$ cat src/rtl/scan_mux_pkg.sv
// Shared encodings for the scan_mux channel sweeper.
package scan_mux_pkg;
  typedef enum logic {ST_IDLE = 1'b0, ST_RUN = 1'b1} state_e;
  localparam logic MODE_MANUAL = 1'b0;
  localparam logic MODE_SCAN   = 1'b1;
endpackage

$ cat src/rtl/scan_mux_chan_select.sv
// Combinational CHANNELS:1 select of WIDTH-bit lanes; out-of-range index yields zero.
module chan_select #(
  parameter int CHANNELS = 16,
  parameter int WIDTH    = 1,
  parameter int SEL_W    = $clog2(CHANNELS)
) (
  input  logic [CHANNELS*WIDTH-1:0] data_i,
  input  logic [SEL_W-1:0]          idx_i,
  output logic [WIDTH-1:0]          q_o
);
  always_comb begin
    q_o = '0;
    for (int c = 0; c < CHANNELS; c++)
      if (idx_i == SEL_W'(c)) q_o = data_i[c*WIDTH +: WIDTH];
  end
endmodule

$ cat src/rtl/scan_mux.sv
// Registered N:1 channel mux with valid/ready output and a scan sweeper.
// Optional SCAN_MUX_PARITY_EN adds a registered even-parity output.
module scan_mux
  import scan_mux_pkg::*;
#(
  parameter int CHANNELS = 16,
  parameter int WIDTH    = 1,
  localparam int SEL_W   = $clog2(CHANNELS)
) (
  input  logic                      clk,
  input  logic                      rst_n,
  input  logic [CHANNELS*WIDTH-1:0] data,
  input  logic [SEL_W-1:0]          sel_in,
  input  logic                      mode,
  input  logic                      cont,
  input  logic                      start,
  input  logic                      stop,
  output logic                      out_valid,
  input  logic                      out_ready,
  output logic [WIDTH-1:0]          out_data,
  output logic [SEL_W-1:0]          out_chan,
`ifdef SCAN_MUX_PARITY_EN
  output logic                      out_parity,
`endif
  output logic                      busy
);
  state_e             state_q, state_d;
  logic               oneshot_q, oneshot_d;
  logic               cont_q, cont_d;
  logic               stop_q, stop_d;
  logic               valid_q, valid_d;
  logic [WIDTH-1:0]   data_q, data_d;
  logic [SEL_W-1:0]   chan_q, chan_d;
  logic [SEL_W-1:0]   nxt_chan;
  logic [WIDTH-1:0]   sel_data;
  logic               cap;
  logic               accept;

  // The mux always looks at the channel about to be captured, so data is
  // only ever sampled on a capture edge.
  chan_select #(.CHANNELS(CHANNELS), .WIDTH(WIDTH), .SEL_W(SEL_W)) u_sel (
    .data_i (data),
    .idx_i  (nxt_chan),
    .q_o    (sel_data)
  );

  assign accept = valid_q && out_ready;

  always_comb begin
    state_d   = state_q;
    oneshot_d = oneshot_q;
    cont_d    = cont_q;
    stop_d    = stop_q;
    valid_d   = valid_q;
    data_d    = data_q;
    chan_d    = chan_q;
    nxt_chan  = chan_q + SEL_W'(1);
    cap       = 1'b0;
    case (state_q)
      ST_IDLE: begin
        stop_d = 1'b0;
        if (start && !stop) begin
          cap       = 1'b1;
          oneshot_d = (mode == MODE_MANUAL);
          cont_d    = cont;
          nxt_chan  = (mode == MODE_MANUAL) ? sel_in : '0;
          state_d   = ST_RUN;
        end
      end
      ST_RUN: begin
        stop_d = stop_q | stop;
        if (accept) begin
          if (oneshot_q || stop_q || stop) begin
            valid_d = 1'b0;
            stop_d  = 1'b0;
            state_d = ST_IDLE;
          end else if (chan_q != SEL_W'(CHANNELS-1)) begin
            cap = 1'b1;
          end else if (cont_q) begin
            cap      = 1'b1;
            nxt_chan = '0;
          end else begin
            valid_d = 1'b0;
            stop_d  = 1'b0;
            state_d = ST_IDLE;
          end
        end
      end
      default: state_d = ST_IDLE;
    endcase
    if (cap) begin
      valid_d = 1'b1;
      data_d  = sel_data;
      chan_d  = nxt_chan;
    end
  end

  always_ff @(posedge clk or negedge rst_n) begin
    if (!rst_n) begin
      state_q   <= ST_IDLE;
      oneshot_q <= 1'b0;
      cont_q    <= 1'b0;
      stop_q    <= 1'b0;
      valid_q   <= 1'b0;
      data_q    <= '0;
      chan_q    <= '0;
    end else begin
      state_q   <= state_d;
      oneshot_q <= oneshot_d;
      cont_q    <= cont_d;
      stop_q    <= stop_d;
      valid_q   <= valid_d;
      data_q    <= data_d;
      chan_q    <= chan_d;
    end
  end

`ifdef SCAN_MUX_PARITY_EN
  logic parity_q;
  always_ff @(posedge clk or negedge rst_n) begin
    if (!rst_n)   parity_q <= 1'b0;
    else if (cap) parity_q <= ^sel_data;
  end
  assign out_parity = parity_q;
`endif

  assign out_valid = valid_q;
  assign out_data  = data_q;
  assign out_chan  = chan_q;
  assign busy      = (state_q == ST_RUN);
endmodule
$ cat config.mk
export PLATFORM = ihp-sg13g2
export DESIGN_NAME = scan_mux
export DESIGN_NICKNAME = d
export VERILOG_FILES = /design/src/rtl/scan_mux_pkg.sv /design/src/rtl/scan_mux_chan_select.sv /design/src/rtl/scan_mux.sv
export SDC_FILE = /design/constraint.sdc
export NUM_CORES = 1
export LEC_CHECK = 0
export ABC_CLOCK_PERIOD_IN_PS = 2700
export BUFFER_PORTS_ARGS = -buffer_cell sg13g2_buf_1
export CORE_AREA = 18 18 81 84
export DETAILED_ROUTE_END_ITERATION = 16
export DIE_AREA = 0 0 99 102
export HOLD_SLACK_MARGIN = 0.02
export PLACE_DENSITY = 0.6
export SYNTH_ARGS = -nofsm -noshare
export SYNTH_HDL_FRONTEND = slang
export SYNTH_HIERARCHICAL = 1
export SYNTH_SLANG_ARGS = --single-unit
$ cat constraint.sdc
create_clock -name clk -period 2.7 [get_ports clk]
set_clock_uncertainty 0.2 [all_clocks]
set_input_delay 0.135 -clock clk [delete_from_list [all_inputs] [get_ports clk]]
set_output_delay 0.135 -clock clk [all_outputs]
set_load 0.005 [all_outputs]
==> results of run 1 <==
==> path summary, 6_finish.rpt <==
path,from,endpoint,slack (ns),cells after the start
min reg2reg,out_data$_DFFE_PN0P_,out_data$_DFFE_PN0P_,0.12,1
max reg2reg,busy$_DFF_PN0_,out_data$_DFFE_PN0P_,0.67,8
min,stop,stop_q$_DFF_PN0_,0.04,3
max,busy$_DFF_PN0_,out_data$_DFFE_PN0P_,0.67,8
max in group asynchronous,rst_n,out_chan[0]$_DFFE_PN0P_,2.01,2
min in group asynchronous,rst_n,oneshot_q$_DFFE_PN0P_,0.07,1
==> worst max-delay path: stages (launching register included) <==
cell and delay, ns:
dfrbpq_1 0.24, nor4_1 0.38, nand2_1 0.15, o21ai_1 0.22, mux2_2 0.27, a22oi_1 0.09, a221oi_1 0.10, nand3b_1 0.14
mux2_1 0.13
==> sequential cells by signal, indices dropped and copies added, names as in the netlist <==
register,cells
out_valid,1
oneshot_q,1
stop_q,1
busy,1
out_chan,4
out_data,1
cont_q,1
==> kinds of logic (layout without fill, tap and decap cells) <==
group | count (synthesis) | in the layout
xor+xnor | 3 | 3
compound gates | 24 | 24
flops | 10 | 10
buf+inv | 9 | 51
simple gates | 34 | 34
mux | 7 | 7
==> per-layer routing <==
metal / vias to the layer above / wire length, um / global-route usage / share of wire
Metal1: 410 / - / - / -
Metal2: 369 / 1550 / 0.105 / 0.48
Metal4: 0 / 15 / 0 / 0.0046
Metal3: 4 / 1680 / 0.0810 / 0.52
Metal5: - / 0 / 0 / 0
==> cell type report <==
type / instances / area (um^2) / share of cell area
inverter: 7 / 38.1 / 0.0228
clock buffer: 3 / 27.2 / 0.0163
sequential: 10 / 490 / 0.293
multi-input combinational: 68 / 764 / 0.457
timing repair buffer: 41 / 352 / 0.211
==> power by group through the flow <==
stage               clock (uW)  combinational [uW]  sequential, uW
detailed placement           0                 311             345
finish                    53.5                 319             339
global route              61.2                 359             347
CTS                       55.8                 321             339
global placement             0                 310             343
floorplan                    0                 249             340
==> placed cells by master, fill, tap and decap left out, types with 4 or more instances in the layout <==
cell type	n
buf_1	35
o21ai_1	13
dfrbpq_1	10
inv_1	7
dlygate4sd3_1	6
nor2_1	5
nand2_1	4
a21oi_1	4
nand3_1	4
nand2b_1	4
mux2_1	4
==> through the flow <==
stage	hold slack [ns]	util	instance area (um^2)
4_1_cts	0.0243	0.417	1670
2_1_floorplan	0.0306	-	1320
3_5_place_dp	0.110	0.386	1550
5_1_grt	0.0278	0.417	1670
6_report	0.0353	0.417	1670
3_3_place_gp	0.113	0.386	1550
==> metrics.md, run 1 <==
| Metric | Value |
|---|---|
| Status | `complete, no violations` |
| Sequential share of the synthesized area | `0.370` |
| H-tree Lvls | `1` |
| Synth cell types | `27` |
| Hold-fix buffers, CTS | `6` |
| CTS clk-pin slew, worst paths | `0.06 ns` |
| Via density | `6.07` |
| Cts repair resizes | `0` |
| DPL Wire Length | `2640 um` |
| FP Rows | `17` |
| Max-fanout violation count | `0` |
| Flop pwr share | `0.477` |
| Max Slew Vio Count | `0` |
| Clock sinks | `10` |
| CTS tree | `built` |
| Critical path endpoint category | `flop` |
| Area contributors post-synth | `dfrbpq_1 37%, o21ai_1 8.9%, mux2_1 5.5%` |
| Slew @ Worst Pin | `0.440 ns` |
| Setup ws final | `0.672 ns` |
| Mux contribution to synthesized area | `0.114` |
| Placed Cells incl. Taps | `120` |
| PwrDens | `426 nW/um^2` |
| Area delta synth->final | `26.3%` |
| GRT overflow | `0` |
| Pre-Repair DR Iteration Count | `4` |
| Drt total wl | `3250 um` |
| Leakage | `0.152 uW` |
| Die area | `10100 um^2` |
| Dpl ws | `0.694 ns` |
| DR iter-0 viols | `50` |
| Die height | `102 um` |
| Tapcell Cnt | `0` |
| Max Cap Viol | `0` |
| Compound-cell area share of the yosys netlist | `0.184` |
| Worst hold path class | `in -> reg` |
| Skew-Pair Late Insertion Delay | `0.16 ns` |
| Pint | `485 uW` |
| Synth Register Bits | `10` |
| Fin cells | `129` |
| Cell with the most instances after synthesis | `o21ai_1` |
| Setup Buffers After CTS | `0` |
| Crit start category | `flop` |
| Vias in the first global route | `820` |
| Routed length per instance | `25.2 um` |
| WP data required | `2.55 ns` |
| Post-DRT Antenna Nets | `0` |
| CTS root buf | `buf_2` |
| Post-synth top area share | `0.370` |
| CTS buffer count | `3` |
| Initial antenna violation count | `0` |
| Largest net degree at the start of global routing | `9` |
| TNS Setup | `0 ns` |
| Crit path DAT | `1.87 ns` |
| Via count | `783` |
| Worst-path fanout max | `7` |
| Gate Count Post-Synth | `87` |
| Top cells by count, synth | `13 x o21ai_1, 10 x dfrbpq_1, 7 x inv_1, 5 x nor2_1` |
| Die W | `99 um` |
| Top FF cell, synth | `dfrbpq_1` |
| Simple logic cell fraction of the synthesized area | `0.247` |
| Post-route DRC violation count | `0` |
| Switching Share | `0.318` |
| Main combinational cell family by area after synthesis | `simple AND/OR/NAND/NOR gates` |
| Number of filler cells placed in the layout | `260` |
| Cell Area, Synth | `1320 um^2` |
| Antenna diode count | `0` |
| Maximum clock frequency | `493 MHz` |
| Bufs on Longest Clock Path | `2` |
| Worst vdd ir | `3870 uV` |
| Clock power share | `0.075` |
| Final hold violation count | `0` |
| RSZ-0062 raised after global routing | `no` |
| Share of layout cells above drive strength 1 | `0.0543` |
| First-pass GRT wire length | `5140 um` |
| Core region area | `4010 um^2` |
| Final cycle utilization of the critical path | `0.751` |
| Max transition margin | `0.824` |
| NetSw | `226 uW` |
| Final worst path period need | `2.03 ns` |
| Syn_nets | `114` |
| Comb power frac | `0.448` |
| Boundary Pins | `34` |
| Xor/xnor share of the synthesized area | `0.0329` |
| YS warnings | `4` |
| Port bufs | `33` |
| Leading area contributor after synthesis | `dfrbpq_1` |
| Crit path kind | `reg -> reg` |
| Total GRT Usage | `0.0461` |
| Net count, final | `158` |
| Final setup viols | `0` |
| Initial Util | `0.330` |
| Tot Pwr | `711 uW` |
| Mean Syn Cell Area | `15.2 um^2` |
| Placer congestion estimate | `0.480` |
No activity file was read; power rests on OpenSTA's default activity.
==> inputs of run 2 (changes only) <==
ABC_CLOCK_PERIOD_IN_PS = 1820   (was 2700)
PLACE_DENSITY = 0.63   (was 0.6)
clock period = 1.82 ns   (was 2.7 ns; I/O delays follow)
==> metrics.md, run 2 (same netlist as run 1, synthesis figures left out) <==
| Metric | Value |
|---|---|
| Slew @ Worst Pin | `0.243 ns (was 0.440 ns)` |
| Pre-Repair DR Iteration Count | `4 (unchanged)` |
| Maximum clock frequency | `579 MHz` |
| Most common cell after layout, fill and taps aside | `buf_1 (unchanged)` |
| FF-to-FF path depth | `9 (was 8)` |
| Most frequent cells in the layout | `45 x buf_1, 13 x o21ai_1, 13 x dlygate4sd3_1 (was 35 x buf_1, 13 x o21ai_1, 10 x dfrbpq_1)` |
| Total GRT Usage | `0.0503 (was 0.0461)` |
| Crit start category | `input port (was flop)` |
| Final worst path period need | `1.73 ns` |
| Port bufs | `33 (unchanged)` |
| CTS clk-pin slew, worst paths | `0.06 ns (about the same)` |
| Boundary Pins | `34 (unchanged)` |
| CTS buffer count | `3 (unchanged)` |
| Clock sinks | `10 (unchanged)` |
| Routed length per instance | `24.4 um (was 25.2 um)` |
| Area delta synth->final | `42.8% (was 26.3%)` |
| Worst-path fanout max | `4 (was 7)` |
| Final hold violation count | `0 (unchanged)` |
| PwrDens | `618 nW/um^2 (was 426 nW/um^2)` |
| Crit path kind | `in -> reg (was reg -> reg)` |
| Worst hold path class | `in -> async (was in -> reg)` |
| First-pass GRT wire length | `5570 um (was 5140 um)` |
| Crit path DAT | `1.59 ns (was 1.87 ns)` |
| Final cycle utilization of the critical path | `0.948` |
| H-tree Lvls | `1 (unchanged)` |
| Tapcell Cnt | `0 (unchanged)` |
| Critical path endpoint category | `flop (unchanged)` |
| Post-DRT Antenna Nets | `0 (unchanged)` |
| Max Slew Vio Count | `0 (unchanged)` |
| Die W | `99 um (unchanged)` |
| Pint | `793 uW (was 485 uW)` |
| Max-fanout violation count | `0 (unchanged)` |
| WP data required | `1.68 ns (was 2.55 ns)` |
| NetSw | `374 uW (was 226 uW)` |
| Final core utilization | `0.471 (was 0.417)` |
| Worst vdd ir | `4740 uV (was 3870 uV)` |
| Die height | `102 um (unchanged)` |
| Bufs on Longest Clock Path | `2 (unchanged)` |
| GRT overflow | `0 (unchanged)` |
| Switching Share | `0.320 (was 0.318)` |
| TNS Setup | `0 ns (unchanged)` |
| Placed Cells incl. Taps | `125 (was 120)` |
| Fin cells | `148 (was 129)` |
| Die area | `10100 um^2 (unchanged)` |
| Flop pwr share | `0.431 (was 0.477)` |
| Initial Util | `0.330 (unchanged)` |
| Largest net degree at the start of global routing | `8 (was 9)` |
| CTS root buf | `buf_2 (unchanged)` |
| FP Rows | `17 (unchanged)` |
| Status | `complete, no violations (unchanged)` |
| Via density | `6.08 (was 6.07)` |
| Leakage | `0.140 uW (was 0.152 uW)` |
| Comb power frac | `0.497 (was 0.448)` |
| Antenna diode count | `0 (unchanged)` |
| Placer congestion estimate | `0.481 (was 0.480)` |
| Core region area | `4010 um^2 (unchanged)` |
| DR iter-0 viols | `63 (was 50)` |
| DPL Wire Length | `2760 um (was 2640 um)` |
| Max transition margin | `0.903 (was 0.824)` |
| Number of filler cells placed in the layout | `253 (was 260)` |
| Drt total wl | `3600 um (was 3250 um)` |
| Clock power share | `0.071 (was 0.075)` |
| CTS tree | `built (unchanged)` |
| Initial antenna violation count | `0 (unchanged)` |
| Share of layout cells above drive strength 1 | `0.0743 (was 0.0543)` |
| Net count, final | `177 (was 158)` |
| Post-route DRC violation count | `0 (unchanged)` |
| Via count | `900 (was 783)` |
| Skew-Pair Late Insertion Delay | `0.17 ns (was 0.16 ns)` |
| Tot Pwr | `1170 uW (was 711 uW)` |
| Vias in the first global route | `876 (was 820)` |
| Hold Worst Slack | `0.0301 ns (was 0.0353 ns)` |
| Final setup viols | `0 (unchanged)` |
| Max reg flops | `4 (unchanged)` |
| Max Cap Viol | `0 (unchanged)` |
run 2: cell count changes in the layout (fill, tap and decap cells not counted):
cell           previous run  this run
dlygate4sd3_1             6        13
buf_1                    35        45
dfrbpq_1                 10         9
nor4_2                    0         1
dfrbpq_2                  0         1
buf_2                     3         5
nor4_1                    1         0
run 2: what timing repair did:
item | 4_1_cts | 5_1_grt
pin swaps | 0 | 3
hold buffers | 13 | 0
endpoints found under the setup margin | 1 | 1
setup buffers | 0 | 7
gates resized for setup | 1 | 2
hold endpoints to repair | 8 | 0
run 2: metrics by stage:
step / area, um^2 / worst slack, ns
after floorplan: 1320 / 0.164
after global placement: 1580 / 0.0485
after detailed placement: 1580 / 0.0290
final: 1890 / 0.0939
after global routing: 1890 / -0.0592
after CTS: 1830 / 0.0288
run 2: metal layers:
metal	GRT usage	routed length, um	part of all wire
Metal5	0	0	0
Metal4	0.00188	200	0.055
Metal3	0.0851	1810	0.50
Metal2	0.117	1600	0.44
run 2: path summary, 6_finish.rpt:
kind	startpoint	endpoint	slack [ns]
max in group asynchronous	rst_n	oneshot_q$_DFFE_PN0P_	1.18
min in group clk	mode	oneshot_q$_DFFE_PN0P_	0.03
min reg2reg	stop_q$_DFF_PN0_	stop_q$_DFF_PN0_	0.13
min	rst_n	busy$_DFF_PN0_	0.03
max	start	out_chan[2]$_DFFE_PN0P_	0.09
max reg2reg	busy$_DFF_PN0_	out_data$_DFFE_PN0P_	0.10
run 2: cell type report:
class | count | area (um^2) | area share
clock buffer | 3 | 27.2 | 0.0144
inverter | 7 | 38.1 | 0.0202
multi-input combinational | 68 | 775 | 0.410
sequential | 10 | 492 | 0.260
timing repair buffer | 60 | 557 | 0.295
run 2: critical path, cell delays in order:
cell and delay, ns:
buf_1 0.07, dlygate4sd3_1 0.38, nand2_1 0.10, a21oi_1 0.12
dlygate4sd3_1 0.41, nor3_1 0.04, dlygate4sd3_1 0.38
run 2: power groups by stage:
stage / clock [uW] / combinational [uW] / sequential (uW)
global route: 91.8 / 642 / 514
global placement: 0 / 477 / 502
CTS: 87.1 / 530 / 500
detailed placement: 0 / 486 / 503
floorplan: 0 / 369 / 504
finish: 83.3 / 581 / 503
==> inputs of run 3 (changes only) <==
CTS_BUF_LIST = sg13g2_buf_8   (was default)
CTS_CLUSTER_SIZE = 4   (was default)
REMOVE_ABC_BUFFERS = 1   (was default)
==> metrics.md, run 3 (same netlist as run 1, synthesis figures left out) <==
| Metric | Value |
|---|---|
| Total GRT Usage | `0.0509 (was 0.0503)` |
| Max Cap Viol | `0 (unchanged)` |
| Metal3 routed WL | `1550 um (was 1810 um)` |
| Vias in the first global route | `882 (was 876)` |
| Most common cell after layout, fill and taps aside | `buf_1 (unchanged)` |
| Pre-Repair DR Iteration Count | `4 (unchanged)` |
| Fin area | `1800 um^2 (was 1890 um^2)` |
| Crit path largest cell delay | `0.20 ns (was 0.41 ns)` |
| Most frequent cells in the layout | `45 x buf_1, 13 x o21ai_1, 10 x dfrbpq_1 (was 45 x buf_1, 13 x o21ai_1, 13 x dlygate4sd3_1)` |
| Post-DRT Antenna Nets | `0 (unchanged)` |
| Max-fanout violation count | `0 (unchanged)` |
| Comb power frac | `0.443 (was 0.497)` |
| PwrDens | `678 nW/um^2 (was 618 nW/um^2)` |
| Worst-path fanout max | `7 (was 4)` |
| Initial Util | `0.330 (unchanged)` |
| Pint | `842 uW (was 793 uW)` |
| Largest net degree at the start of global routing | `8 (unchanged)` |
| CTS clk-pin slew, worst paths | `0.02 ns (was 0.06 ns)` |
| Placed standard-cell area | `1590 um^2 (was 1580 um^2)` |
| Switching Share | `0.311 (was 0.320)` |
| Antenna diode count | `0 (unchanged)` |
| CTS root buf | `buf_8 (was buf_2)` |
| H-tree Lvls | `1 (unchanged)` |
| Setup ws final | `0.140 ns (was 0.0939 ns)` |
| RSZ-0062 raised after global routing | `no` |
| Max Slew Vio Count | `0 (unchanged)` |
| Crit path DAT | `1.49 ns (was 1.59 ns)` |
| WP data required | `1.63 ns (was 1.68 ns)` |
| Worst vdd ir | `6500 uV (was 4740 uV)` |
| CTS tree | `built (unchanged)` |
| Bufs on Longest Clock Path | `2 (unchanged)` |
| CTS buffer count | `3 (unchanged)` |
| Crit start category | `flop (was input port)` |
| Area delta synth->final | `36.4% (was 42.8%)` |
| Share of layout cells above drive strength 1 | `0.0786 (was 0.0743)` |
| Tapcell Cnt | `0 (unchanged)` |
| Post-route DRC violation count | `0 (unchanged)` |
| Crit path kind | `reg -> reg (was in -> reg)` |
| GRT overflow | `0 (unchanged)` |
| First-pass GRT wire length | `5610 um (was 5570 um)` |
| TNS Setup | `0 ns (unchanged)` |
| Critical Path, Cell by Cell | `nor4_2, nand2_1, o21ai_1, buf_2, mux2_2, a22oi_1, a221oi_1, nand3b_1, mux2_1 (was buf_1, dlygate4sd3_1, nand2_1, a21oi_1, dlygate4sd3_1, nor3_1, dlygate4sd3_1)` |
| Port bufs | `33 (unchanged)` |
| Metal4 WL post-DR | `160 um (was 200 um)` |
| Die area | `10100 um^2 (unchanged)` |
| Number of filler cells placed in the layout | `256 (was 253)` |
| Net count, final | `169 (was 177)` |
| Skew-Pair Late Insertion Delay | `0.12 ns (was 0.17 ns)` |
| NetSw | `380 uW (was 374 uW)` |
| Routed length per instance | `26.1 um (was 24.4 um)` |
| Flop pwr share | `0.410 (was 0.431)` |
| Final worst path period need | `1.68 ns (was 1.73 ns)` |
| Status | `complete, no violations (unchanged)` |
| Leakage | `0.145 uW (was 0.140 uW)` |
| Clock sinks | `10 (unchanged)` |
| Slew @ Worst Pin | `0.261 ns (was 0.243 ns)` |
| Hold Worst Slack | `0.0134 ns (was 0.0301 ns)` |
| Boundary Pins | `34 (unchanged)` |
| Maximum clock frequency | `595 MHz (was 579 MHz)` |
| Area of the multi-input gates | `778 um^2 (was 775 um^2)` |
| Core region area | `4010 um^2 (unchanged)` |
| FP Rows | `17 (unchanged)` |
| CP max-delay cell | `dfrbpq_1 (was dlygate4sd3_1)` |
| Final hold violation count | `0 (unchanged)` |
| Drt total wl | `3660 um (was 3600 um)` |
| Initial antenna violation count | `0 (unchanged)` |
| Wl on Metal2 | `1950 um (was 1600 um)` |
| Final setup viols | `0 (unchanged)` |
| Via count | `871 (was 900)` |
| Die height | `102 um (unchanged)` |
| Dpl ws | `0.0264 ns (was 0.0290 ns)` |
| Final core utilization | `0.450 (was 0.471)` |
| Via density | `6.22 (was 6.08)` |
| Worst hold path class | `in -> reg (was in -> async)` |
| FF/Latch Area | `490 um^2 (was 492 um^2)` |
| Critical path endpoint category | `flop (unchanged)` |
| Clock power share | `0.147 (was 0.071)` |
| Max reg flops | `4 (unchanged)` |
| Max transition margin | `0.896 (was 0.903)` |
| Placer congestion estimate | `0.537 (was 0.481)` |
| DPL Wire Length | `2830 um (was 2760 um)` |
| Final cycle utilization of the critical path | `0.923 (was 0.948)` |
| Die W | `99 um (unchanged)` |
| DR iter-0 viols | `50 (was 63)` |
[run 3: path summary, 6_finish.rpt]
| check | from | to | slack [ns] | depth (start not counted) |
|---|---|---|---|---|
| min reg2reg | out_data$_DFFE_PN0P_ | out_data$_DFFE_PN0P_ | 0.12 | 1 |
| max in group asynchronous | rst_n | cont_q$_DFFE_PN0P_ | 1.11 | 2 |
| max | busy$_DFF_PN0_ | out_data$_DFFE_PN0P_ | 0.14 | 9 |
| min in group asynchronous | rst_n | out_chan[0]$_DFFE_PN0P_ | 0.06 | 1 |
| max reg2reg | busy$_DFF_PN0_ | out_data$_DFFE_PN0P_ | 0.14 | 9 |
| min | start | out_valid$_DFFE_PN0P_ | 0.01 | 3 |
[run 3: area by class of cell]
| type | count | area share |
|---|---|---|
| multi-input combinational | 68 | 0.432 |
| clock buffer | 3 | 0.0392 |
| timing repair buffer | 52 | 0.236 |
| sequential | 10 | 0.272 |
| inverter | 7 | 0.0211 |
[run 3: stage by stage]
step | instances | total power [uW]
2_1_floorplan | 85 | 836
3_3_place_gp | 126 | 980
3_5_place_dp | 126 | 997
4_1_cts | 134 | 1180
5_1_grt | 140 | 1310
6_report | 140 | 1220
[run 3: repair_timing]
item | CTS | global route
hold endpoints to repair | 5 | 0
resized for setup | 0 | 4
setup buffers | 0 | 6
hold buffers | 5 | 0
endpoints found under the setup margin | 0 | 1
[run 3: power groups by stage]
| stage | Clock (uW) | Combinational (uW) | Sequential (uW) |
|---|---|---|---|
| after floorplan | 0 | 332 | 504 |
| after global placement | 0 | 481 | 499 |
| after detailed placement | 0 | 495 | 502 |
| final | 179 | 542 | 502 |
| after global routing | 191 | 602 | 513 |
| after CTS | 178 | 505 | 499 |
[run 3: critical path: cells and delay by family (launching register included)]
family / cells / cell delay [ns]
simple gates: 3 / 0.43
buf+inv: 1 / 0.15
flops: 1 / 0.20
mux: 2 / 0.32
compound gates: 3 / 0.27
[run 3: routing by layer]
metal / track usage / part of all wire
Metal2: 0.135 / 0.53
Metal3: 0.0747 / 0.42
Metal4: 0 / 0.044
Metal5: 0 / 0
